--- src/rtl/imem_loader.sv ---
// Byte-serial instruction memory loader: packs big-endian bytes into 32-bit words
// and writes them to word addresses 0x00, 0x04, ... while holding the CPU in reset.
// Latency: 4th byte accepted at T -> imem_we at T+1; N back-to-back words finish 5N+1 cycles after start.
// Backpressure: byte_ready is high only in RECV and depends on state alone; byte_valid low stalls.
// Ports: clk/reset (sync, active-high); start + num_words request a load;
//   byte_in/byte_valid/byte_ready byte stream; imem_we/imem_addr/imem_wdata write port;
//   cpu_hold, done, error status.
module imem_loader #(
  parameter int MAX_WORDS = 64
) (
  input  logic        clk,
  input  logic        reset,
  input  logic        start,
  input  logic [6:0]  num_words,
  input  logic [7:0]  byte_in,
  input  logic        byte_valid,
  output logic        byte_ready,
  output logic        imem_we,
  output logic [7:0]  imem_addr,
  output logic [31:0] imem_wdata,
  output logic        cpu_hold,
  output logic        done,
  output logic        error
);

  localparam int IDX_W = $clog2(MAX_WORDS);

  typedef enum logic [2:0] {
    IDLE,
    RECV,
    WRITE,
    DONE,
    ERROR
  } state_t;

  state_t             state;
  state_t             nextState;
  logic [6:0]         wordCount;
  logic [IDX_W-1:0]   wordIdx;
  logic [1:0]         byteCnt;
  logic [23:0]        shiftReg;   // first three bytes of the word in flight
  logic               byteAccept;
  logic               loadStart;
  logic               lastWord;

  assign byteAccept = byte_valid && byte_ready;
  assign lastWord   = (7'(wordIdx) == (wordCount - 7'd1));

  // Status outputs are pure state decodes, so there is no path from byte_valid to byte_ready.
  assign byte_ready = (state == RECV);
  assign imem_we    = (state == WRITE);
  assign done       = (state == DONE);
  assign error      = (state == ERROR);
  assign cpu_hold   = (state != DONE);

  always_ff @(posedge clk) begin
    if (reset) begin
      state <= IDLE;
    end else begin
      state <= nextState;
    end
  end

  always_comb begin
    nextState = state;
    loadStart = 1'b0;
    case (state)
      IDLE, DONE, ERROR: begin
        if (start) begin
          if (num_words == 7'd0) begin
            nextState = DONE;
          end else if (num_words > 7'(MAX_WORDS)) begin
            nextState = ERROR;
          end else begin
            nextState = RECV;
            loadStart = 1'b1;
          end
        end
      end
      RECV: begin
        if (byteAccept && (byteCnt == 2'd3)) begin
          nextState = WRITE;
        end
      end
      WRITE: begin
        nextState = lastWord ? DONE : RECV;
      end
      default: begin
        nextState = IDLE;
      end
    endcase
  end

  always_ff @(posedge clk) begin
    if (reset) begin
      wordCount  <= 7'd0;
      wordIdx    <= '0;
      byteCnt    <= 2'd0;
      shiftReg   <= 24'd0;
      imem_addr  <= 8'd0;
      imem_wdata <= 32'd0;
    end else begin
      if (loadStart) begin
        wordCount <= num_words;
        wordIdx   <= '0;
        byteCnt   <= 2'd0;
      end
      if (byteAccept) begin
        byteCnt  <= byteCnt + 2'd1;
        shiftReg <= {shiftReg[15:0], byte_in};
        // Address and data are staged on the last byte so they are valid for the whole
        // WRITE cycle and simply hold afterwards.
        if (byteCnt == 2'd3) begin
          imem_wdata <= {shiftReg, byte_in};
          imem_addr  <= 8'({wordIdx, 2'b00});
        end
      end
      if (state == WRITE) begin
        wordIdx <= wordIdx + 1'b1;
      end
    end
  end

endmodule

--- config.mk ---
export PLATFORM = asap7
export DESIGN_NAME = imem_loader
export DESIGN_NICKNAME = d
export VERILOG_FILES = /design/src/rtl/imem_loader.sv
export SDC_FILE = /design/constraint.sdc
export NUM_CORES = 1
export LEC_CHECK = 0
export BUFFER_PORTS_ARGS = -buffer_cell BUFx4_ASAP7_75t_R
export CORE_ASPECT_RATIO = 0.6
export CORE_MARGIN = 1.2
export CORE_UTILIZATION = 35
export CORNER = TC
export CTS_BUF_LIST = BUFx2_ASAP7_75t_R BUFx4_ASAP7_75t_R BUFx8_ASAP7_75t_R
export CTS_CLUSTER_SIZE = 28
export DETAILED_ROUTE_END_ITERATION = 16
export GPL_ROUTABILITY_DRIVEN = 0
export PLACE_DENSITY = 0.63
export SYNTH_ARGS = -nofsm -noshare
export SYNTH_HDL_FRONTEND = slang
export SYNTH_SLANG_ARGS = --single-unit
--- constraint.sdc ---
# times in ps, capacitances in fF
create_clock -name clk -period 540 [get_ports clk]
set_input_delay 54 -clock clk [delete_from_list [all_inputs] [get_ports clk]]
set_output_delay 54 -clock clk [all_outputs]
set_load 10 [all_outputs]
# After elaboration in Yosys (flattened, before gate mapping)
# Cells that the tools add are included.
# classes
add_sub_neg	3
magnitude_cmp	1
n_eq_ne	9
mux	14
reduce_logical	9
# ops
operator	n
2-to-1 mux 3 bit	4
2-to-1 mux 6 bit	2
case mux 3 bit (3 select lines)	1
equality test 6 x 7 -> 1 bit	1
> comparator 7 bit, second input constant	1
logical NOT 7 bit	1
subtractor 7 x 1 -> 7 bit, second input constant	1
adder 6 x 1 -> 6 bit, second input constant	1
equality test 3 x 2 -> 1 bit, second input constant	2
2-to-1 mux 2 bit	3
2-to-1 mux 1 bit	4
AND reduction 2 bit	2
nonzero test 2 bit	2
equality test 3 x 1 -> 1 bit, second input constant	1
equality test 3 bit, second input constant	1
logical NOT 3 bit	1
inequality test 3 x 2 -> 1 bit, second input constant	1
OR reduction 3 bit	1
adder 2 x 1 -> 2 bit, second input constant	1
equality test 2 bit, second input constant	1
logical AND 1 bit	2
inequality test 2 x 1 -> 1 bit, second input constant	1
inequality test 2 bit, second input constant	1
# totals
ff_bits	80
in_bits	19
output_inout_bits	45
word_cells	43

# Depth between registers and ports, before layout
# Gate-level depths: netlist (run 1).
# depth
depth_word	7
depth_mapped	8

# Worst setup path before layout (run 1)
# Ideal clock, no wire load.
# synth_timing
kind	reg-to-reg
start	reg state[0]
end	reg wordIdx[2]
setup_ps	17.1
arrival_ps	254.5
path_slack_ps	268.4
stages_incl_launch_ff	7
synth_period_minus_slack_ps	271.6
cell_sequence	DFFHQNx1 > INVx1 > OR3x1 > INVx1 > AND2x2 > AO32x1 > AND2x2
# synth_rtl
element	line_no	rtl
from (decl)	36	state_t state;
from (signal assigned)	60	state <= nextState;
equality test 3 x 2 -> 1 bit *	n/a	
named net imem_we	18	output logic imem_we,
2-to-1 mux 6 bit or nonzero test 2 bit (tied branches)	n/a	
to (signal assigned)	119	wordIdx <= wordIdx + 1'b1;
to (decl)	39	logic [IDX_W-1:0] wordIdx;
# Mark *: on every way through the listed nets, which the timed path passes. The rest lies on a longest branch.
# A chain may end at the register's enable or synchronous reset.

# Final worst setup path (run 1)
# layout_timing
start	reg state[0]
end	out imem_we
# layout_via
elab_chain_len	1
# layout_rtl
element	line_no	rtl
equality test 3 x 2 -> 1 bit	51	assign imem_we = (state == WRITE);
to (decl)	18	
# No other way between the ends.

==> results of run 1 <==
## final timing paths
| check | start | endpoint | slack [ps] | cells past startpoint |
|---|---|---|---|---|
| min | reset | wordCount[6] | 15 | 2 |
| max reg2reg | byteCnt[1] | state[1] | 193 | 5 |
| min reg2reg | imem_wdata[25] | imem_wdata[25] | 75 | 2 |
| max | state[0] | imem_we | 164 | 4 |
## flip-flops by register name, indices dropped and copies added (netlist names)
| name | flops |
|---|---|
| imem_wdata | 32 |
| imem_addr | 6 |
| wordCount | 7 |
| state | 3 |
| shiftReg | 24 |
| byteCnt | 2 |
| wordIdx | 6 |
## through the flow
stage               hold WS, ps  utilization
floorplan                 71.31            -
global placement          75.44       0.4020
detailed placement        75.74       0.4020
CTS                       12.34       0.4127
global route              11.30       0.4127
finish                    15.16       0.4127
## layer usage
| layer | up-vias | global-route usage |
|---|---|---|
| M1 | 1408 | - |
| M2 | 1849 | 0.1503 |
| M3 | 163 | 0.08898 |
| M4 | 34 | 0.02960 |
| M5 | 0 | 0.01510 |
| M6 | 0 | 0 |
| M7 | - | 0 |
## cell usage after synthesis
cell type	number
OR2x2_ASAP7_75t_R	15
TIELOx1_ASAP7_75t_R	1
AND4x1_ASAP7_75t_R	3
OR5x1_ASAP7_75t_R	3
AND3x1_ASAP7_75t_R	8
BUFx3_ASAP7_75t_R	5
OAI22x1_ASAP7_75t_R	1
AOI221x1_ASAP7_75t_R	2
INVx2_ASAP7_75t_R	1
AO211x2_ASAP7_75t_R	1
NOR2x2_ASAP7_75t_R	1
XOR2x2_ASAP7_75t_R	3
BUFx2_ASAP7_75t_R	23
AOI21x1_ASAP7_75t_R	1
OA21x2_ASAP7_75t_R	10
INVx1_ASAP7_75t_R	60
AOI211x1_ASAP7_75t_R	2
NAND2x1_ASAP7_75t_R	65
BUFx6f_ASAP7_75t_R	4
OA211x2_ASAP7_75t_R	70
AND2x4_ASAP7_75t_R	1
AO221x1_ASAP7_75t_R	3
OR3x1_ASAP7_75t_R	6
XNOR2x2_ASAP7_75t_R	6
NOR2x1_ASAP7_75t_R	3
AO32x1_ASAP7_75t_R	1
DFFHQNx1_ASAP7_75t_R	80
BUFx12f_ASAP7_75t_R	1
OAI21x1_ASAP7_75t_R	4
AND2x2_ASAP7_75t_R	8
OR4x1_ASAP7_75t_R	3
AO21x1_ASAP7_75t_R	5
## cell type report
class | instances | area, sq um
fill | 726 | 85.02
multi-input combinational | 225 | 23.78
sequential | 80 | 23.33
timing repair buffer | 62 | 6.313
inverter | 61 | 2.697
tap | 68 | 1.983
clock buffer | 12 | 1.341
clock inverter | 3 | 0.2041
tie | 2 | 0.08748
## power breakdown
part	total (mW)	internal (mW)	switching [mW]
registers	0.198	0.188	0.00901
clock network	0.103	0.0459	0.0572
logic	0.0647	0.0311	0.0335
## kinds of logic after synthesis
kind of cell | count (synthesis) | share of synthesized area
AOI/OAI and AO/OA | 100 | 0.2254
DFF | 80 | 0.4419
and+or+nand+nor | 116 | 0.1977
other | 1 | 0.0008285
buffers and inverters | 94 | 0.1069
xor gates and xnor gates | 9 | 0.02734
==> metrics.log, run 1 <==
INFO  metric cp_cell_sequence = INVx1 -> OR3x1 -> INVx1 -> BUFx4
INFO  metric tns = 0 ps
INFO  metric cts_made_buffers = 9
INFO  metric ctsHtreeMaxLevel = 3
INFO  metric synth.distinct_cells = 32
INFO  metric wl_m2 = between 500 and 600 um
INFO  metric postLayoutSetupSlackWorst = roughly 160 ps
INFO  metric drt_pre_antenna_iters = 4
INFO  metric area.growth.synth_to_final = 13.15%
INFO  metric detailroute.wirelength.m4 = 90 um
INFO  metric vdd_drop_max = 0.001767 V
INFO  metric layout.cell_area.non_filler = 59.73 sq um
INFO  metric synth_top_area_frac = 0.4419
INFO  metric netlist_area = 52.79 sq um
INFO  metric synthDominantAreaCellType = DFFHQNx1_ASAP7_75t_R
INFO  metric final.period_utilization = 0.6972
INFO  metric wire_per_inst = just under 2 um
INFO  metric clkTransAtPathRegs = 23 ps
INFO  metric floorplan.die_area = approximately 220 sq um
INFO  metric p_leak = 60.68 nW
INFO  metric stage_delay_of_the_slowest_cell_on_the_critical_path = 74 ps
INFO  metric layout.cells.most_common_list = DFFHQNx1_ASAP7_75t_R, OA211x2_ASAP7_75t_R, BUFx4_ASAP7_75t_R
INFO  metric first_iter_violations = 136
INFO  metric die_h = 11.91 um
INFO  metric drt.antenna.violating_nets = 0
INFO  metric report.final.slew_viol_count = 0
INFO  metric core = 144.8 sq um
INFO  metric max-slew-margin-rel = 0.2735
INFO  metric finalNonFillerCells = 513
INFO  metric route.final.wire_length = 994 um
INFO  metric synth_cells = 400
INFO  metric fmaxAchievable = 2.656 GHz
INFO  metric flip_flop_and_latch_count_after_synthesis = 80
INFO  metric worstMarginPinSlew = 232.5 ps
INFO  metric timing.critical_path.max_delay_family = buffers and inverters
INFO  metric worst_ep_required_time = 486 ps
INFO  metric vias_in_the_first_global_route = around 3200
INFO  metric setup.worst_path.start_class = flop
INFO  metric postCtsSetupBuffers = 0
INFO  metric globalRouteTotalUtil = 0.05785
INFO  metric post_route_cells_drive_above_1_share = 0.4360
INFO  metric m3WireLength = 369 um
INFO  metric die_width = 18.26 um
INFO  metric rows = 34
INFO  metric buffer_ports.inserted = 61
INFO  metric globalRouteOverflowTotal = 0
INFO  metric io-pin-count = 64
INFO  metric finalWorstPathRequiredPeriod = 376.5 ps
INFO  metric path_common_cell = INVx1_ASAP7_75t_R
INFO  metric final_nets = 460
INFO  metric dr_total_vias = 3454
INFO  metric grt_start_max_net_pins = between 70 and 80
INFO  metric place_worst_setup_slack = a little under 200 ps
INFO  metric cts_max_path_buffers = 2
INFO  metric cts_hold_buffers = 0
INFO  metric grt_first_pass_wirelength = 1.594 mm
INFO  metric clkLatencyLatePin = 63 ps
INFO  metric clkSinkCount = 80
INFO  metric mostFrequentLayoutCell = DFFHQNx1_ASAP7_75t_R
INFO  metric drc = 0
INFO  metric finalClockSkew = 3.322 ps
INFO  metric rsz0062_at_grt = false
INFO  metric min_path_type = in -> reg
INFO  metric ys_seq_area_frac = 0.4419
INFO  metric arrival = 322 ps
INFO  metric yosys_warnings = 1
INFO  metric synthTopCellsByArea = DFFHQNx1_ASAP7_75t_R, OA211x2_ASAP7_75t_R, NAND2x1_ASAP7_75t_R
INFO  metric critical_path.n_buffers_inverters = 3
INFO  metric setup_viol = 0
INFO  metric cts.repair.resized = 0
INFO  metric endpoint_kind = primary output
INFO  metric cp_slowest_cell = DFFHQNx1_ASAP7_75t_R
INFO  metric critical_path.max_fanout = 11
INFO  metric pwr_density_cell = 6114 nW/um^2
INFO  metric cts_tree = done
INFO  metric highest_layer = M5
INFO  metric syn_avg_cell_area = approximately 0.13 sq um
INFO  metric dp_cells = 498
INFO  metric report.final.hold_viol_count = 0
INFO  metric antenna_cells = 0
INFO  metric run_status = completed
INFO  metric post_dp_cell_area = between 50 and 60 sq um
INFO  metric cts_root_buffer = BUFx4_ASAP7_75t_R
INFO  metric cap_violations = 0
INFO  metric detailedPlacementHpwl = around 710 um
INFO  metric critical_setup_path_class = reg -> out
INFO  metric floorplan.initialDensity = 0.3647
INFO  metric totalPowerFinal = 365.2 uW
INFO  metric avgViaCountPerCell = 6.733
Power figures use the tool's default switching activity.
==> inputs of run 2 (changes only) <==
- PLACE_DENSITY: 0.63 -> 0.65
- clock period: 540 -> 320 ps (I/O delays scaled with it)
==> metrics.log, run 2 (same netlist as run 1, synthesis figures left out) <==
INFO  metric drt.antenna.violating_nets = 0 (unchanged)
INFO  metric clockPowerShare = 0.277 (-0.005)
INFO  metric report.final.slew_viol_count = 0 (unchanged)
INFO  metric finalClockSkew = 3.901 ps (+0.5793 ps)
INFO  metric min_path_cells = 2 (unchanged)
INFO  metric grt_first_pass_wirelength = 1.590 mm (-0.25%)
INFO  metric max-slew-margin-rel = 0.6832 (+0.4098)
INFO  metric power.switching_fraction = 0.2846 (+0.01170)
INFO  metric detailedPlacementHpwl = 732.6 um (+2.8%)
INFO  metric critical_hold_path_startpoint = num_words[1]
INFO  metric largest_register_ff_count = 32 (unchanged)
INFO  metric layout.cells.most_common_list = DFFHQNx1_ASAP7_75t_R, OA211x2_ASAP7_75t_R, BUFx4_ASAP7_75t_R
INFO  metric tns = 0 ps (unchanged)
INFO  metric p_comb_frac = 0.181 (+0.004)
INFO  metric p_leak = 61.99 nW (+2.2%)
INFO  metric avgViaCountPerCell = 6.699 (-0.51%)
INFO  metric run_status = completed
INFO  metric holdPathEnd = wordCount[1]
INFO  metric dr_total_vias = 3490 (+1.0%)
INFO  metric fmaxAchievable = 3.347 GHz
INFO  metric finalCoreUtilization = 0.4173 (+0.004634)
INFO  metric registers.top_by_ff_count = imem_wdata
INFO  metric cts_made_buffers = 9 (unchanged)
INFO  metric drt_pre_antenna_iters = 4 (unchanged)
INFO  metric buffer_ports.inserted = 61 (unchanged)
INFO  metric route.final.wire_length = 998 um (+0.40%)
INFO  metric layout.cell_area.non_filler = 60.40 sq um (+1.1%)
INFO  metric wire_per_inst = 1.916 um (-1.1%)
INFO  metric die_width = 18.26 um (unchanged)
INFO  metric first_iter_violations = 96 (-29%)
INFO  metric vias_in_the_first_global_route = 3179 (-1.6%)
INFO  metric power.switching = 174.8 uW (+75%)
INFO  metric timing.rr.start = state[1]
INFO  metric io-pin-count = 64 (unchanged)
INFO  metric core = 144.8 sq um (unchanged)
INFO  metric critical_path.max_fanout = 7 (-4)
INFO  metric die_h = 11.91 um (unchanged)
INFO  metric report.final.hold_viol_count = 0 (unchanged)
INFO  metric number_of_cell_instances_on_the_worst_register_to_register_path = 5 (unchanged)
INFO  metric drc = 0 (unchanged)
INFO  metric finalWorstPathRequiredPeriod = 298.8 ps
INFO  metric mostFrequentLayoutCell = DFFHQNx1_ASAP7_75t_R
INFO  metric floorplan.die_area = 217.5 sq um (unchanged)
INFO  metric cts_root_buffer = BUFx4_ASAP7_75t_R
INFO  metric crit-reg2reg-capture = imem_addr[2]
INFO  metric area.growth.synth_to_final = 14.42%
INFO  metric final_nets = 467 (+1.5%)
INFO  metric clkTransAtPathRegs = 25 ps (+2 ps)
INFO  metric worstMarginPinSlew = 101.4 ps (-131.1 ps)
INFO  metric setup.worst_path.start_class = flop
INFO  metric endpoint_kind = primary output
INFO  metric pwr-share-seq = 0.543 (+0.002)
INFO  metric reg2reg_slack = 41 ps (-152 ps)
INFO  metric antenna_cells = 0 (unchanged)
INFO  metric ctsHtreeMaxLevel = 3 (unchanged)
INFO  metric internal_power = 439.2 uW (+65%)
INFO  metric globalRouteOverflowTotal = 0 (unchanged)
INFO  metric cap_violations = 0 (unchanged)
INFO  metric cts_max_path_buffers = 2 (unchanged)
INFO  metric pwr_density_cell = 10170 nW/um^2 (+66%)
INFO  metric setup_viol = 0 (unchanged)
INFO  metric critical_setup_path_class = reg -> out
INFO  metric min_path_type = in -> reg
INFO  metric post_route_cells_drive_above_1_share = 0.4459 (+0.009961)
INFO  metric biggestRegsByFlops = imem_wdata: 32 flops, shiftReg: 24 flops, wordCount: 7 flops
INFO  metric globalRouteTotalUtil = 0.05721 (-0.0006409)
INFO  metric clkSinkCount = 80 (unchanged)
INFO  metric rsz0062_at_grt = false
INFO  metric vdd_drop_max = 0.002690 V (+52%)
INFO  metric clkLatencyLatePin = 63 ps (about the same)
INFO  metric post_dp_cell_area = 58.83 sq um (+1.1%)
INFO  metric floorplan.initialDensity = 0.3647 (unchanged)
INFO  metric rows = 34 (unchanged)
INFO  metric postCtsSetupBuffers = 0 (unchanged)
INFO  metric final.period_utilization = 0.9336
INFO  metric cts_tree = done
INFO  metric arrival = 267 ps (-56 ps)
INFO  metric worst_ep_required_time = 288 ps (-198 ps)
INFO  metric grt_start_max_net_pins = 53 (-29%)
run 2: changes by cell type in the layout (fill, tap and decap cells not counted), sizes merged:
cell	before	now
BUF	74	79
INV	64	67
run 2: routing by layer:
layer / vias up / wire length [um] / track usage
M5: 0 / 29 / 0.01510
M4: 33 / 103 / 0.03454
M3: 169 / 372 / 0.08826
M2: 1865 / 492 / 0.1437
M1: 1423 / - / -
M6: 0 / 0 / 0
M7: - / 0 / 0
run 2: layout make-up:
class,instances,area [sq um]
fill,700,84.35
multi-input combinational,225,23.78
sequential,80,23.33
timing repair buffer,69,7.028
inverter,61,2.697
tap,68,1.983
clock buffer,10,1.094
clock inverter,6,0.4082
tie,2,0.08748
run 2: how the worst max path moves through the flow:
stage,startpoint,end,slack [ps],cells after the start
floorplan,state[0],wordIdx[2],48,6
global placement,byteCnt[1],imem_addr[2],53,5
detailed placement,state[1],imem_addr[2],49,5
CTS,state[0],imem_we,19,4
global route,state[0],imem_we,9,4
finish,state[0],imem_we,21,4
run 2: critical path, cell delays in order (launching register included):
cell                  delay, ps
DFFHQNx1_ASAP7_75t_R         74
INVx1_ASAP7_75t_R            18
OR3x1_ASAP7_75t_R            34
INVx1_ASAP7_75t_R            28
BUFx4_ASAP7_75t_R            46
run 2: power groups by stage:
stage | clock network, mW | logic [mW] | registers, mW
final | 0.170 | 0.111 | 0.333
after global routing | 0.181 | 0.116 | 0.334
after CTS | 0.172 | 0.111 | 0.333
after detailed placement | 0 | 0.111 | 0.346
after global placement | 0 | 0.110 | 0.346
after floorplan | 0 | 0.0992 | 0.343
run 2: metrics by stage:
stage                     cells  power, mW  hold slack, ps  worst slack (ps)
final                       521     0.6141           5.622             21.24
after global routing        521     0.6313          0.8323             9.433
after CTS                   521     0.6165           3.793             18.70
after detailed placement    504     0.4570           63.15             48.52
after global placement      504     0.4559           61.76             53.07
after floorplan             401     0.4427           51.40             48.41
run 2: timing repair:
action,4_1_cts,5_1_grt
hold endpoints to repair,5,0
resized for setup,0,0
hold buffers,1,0
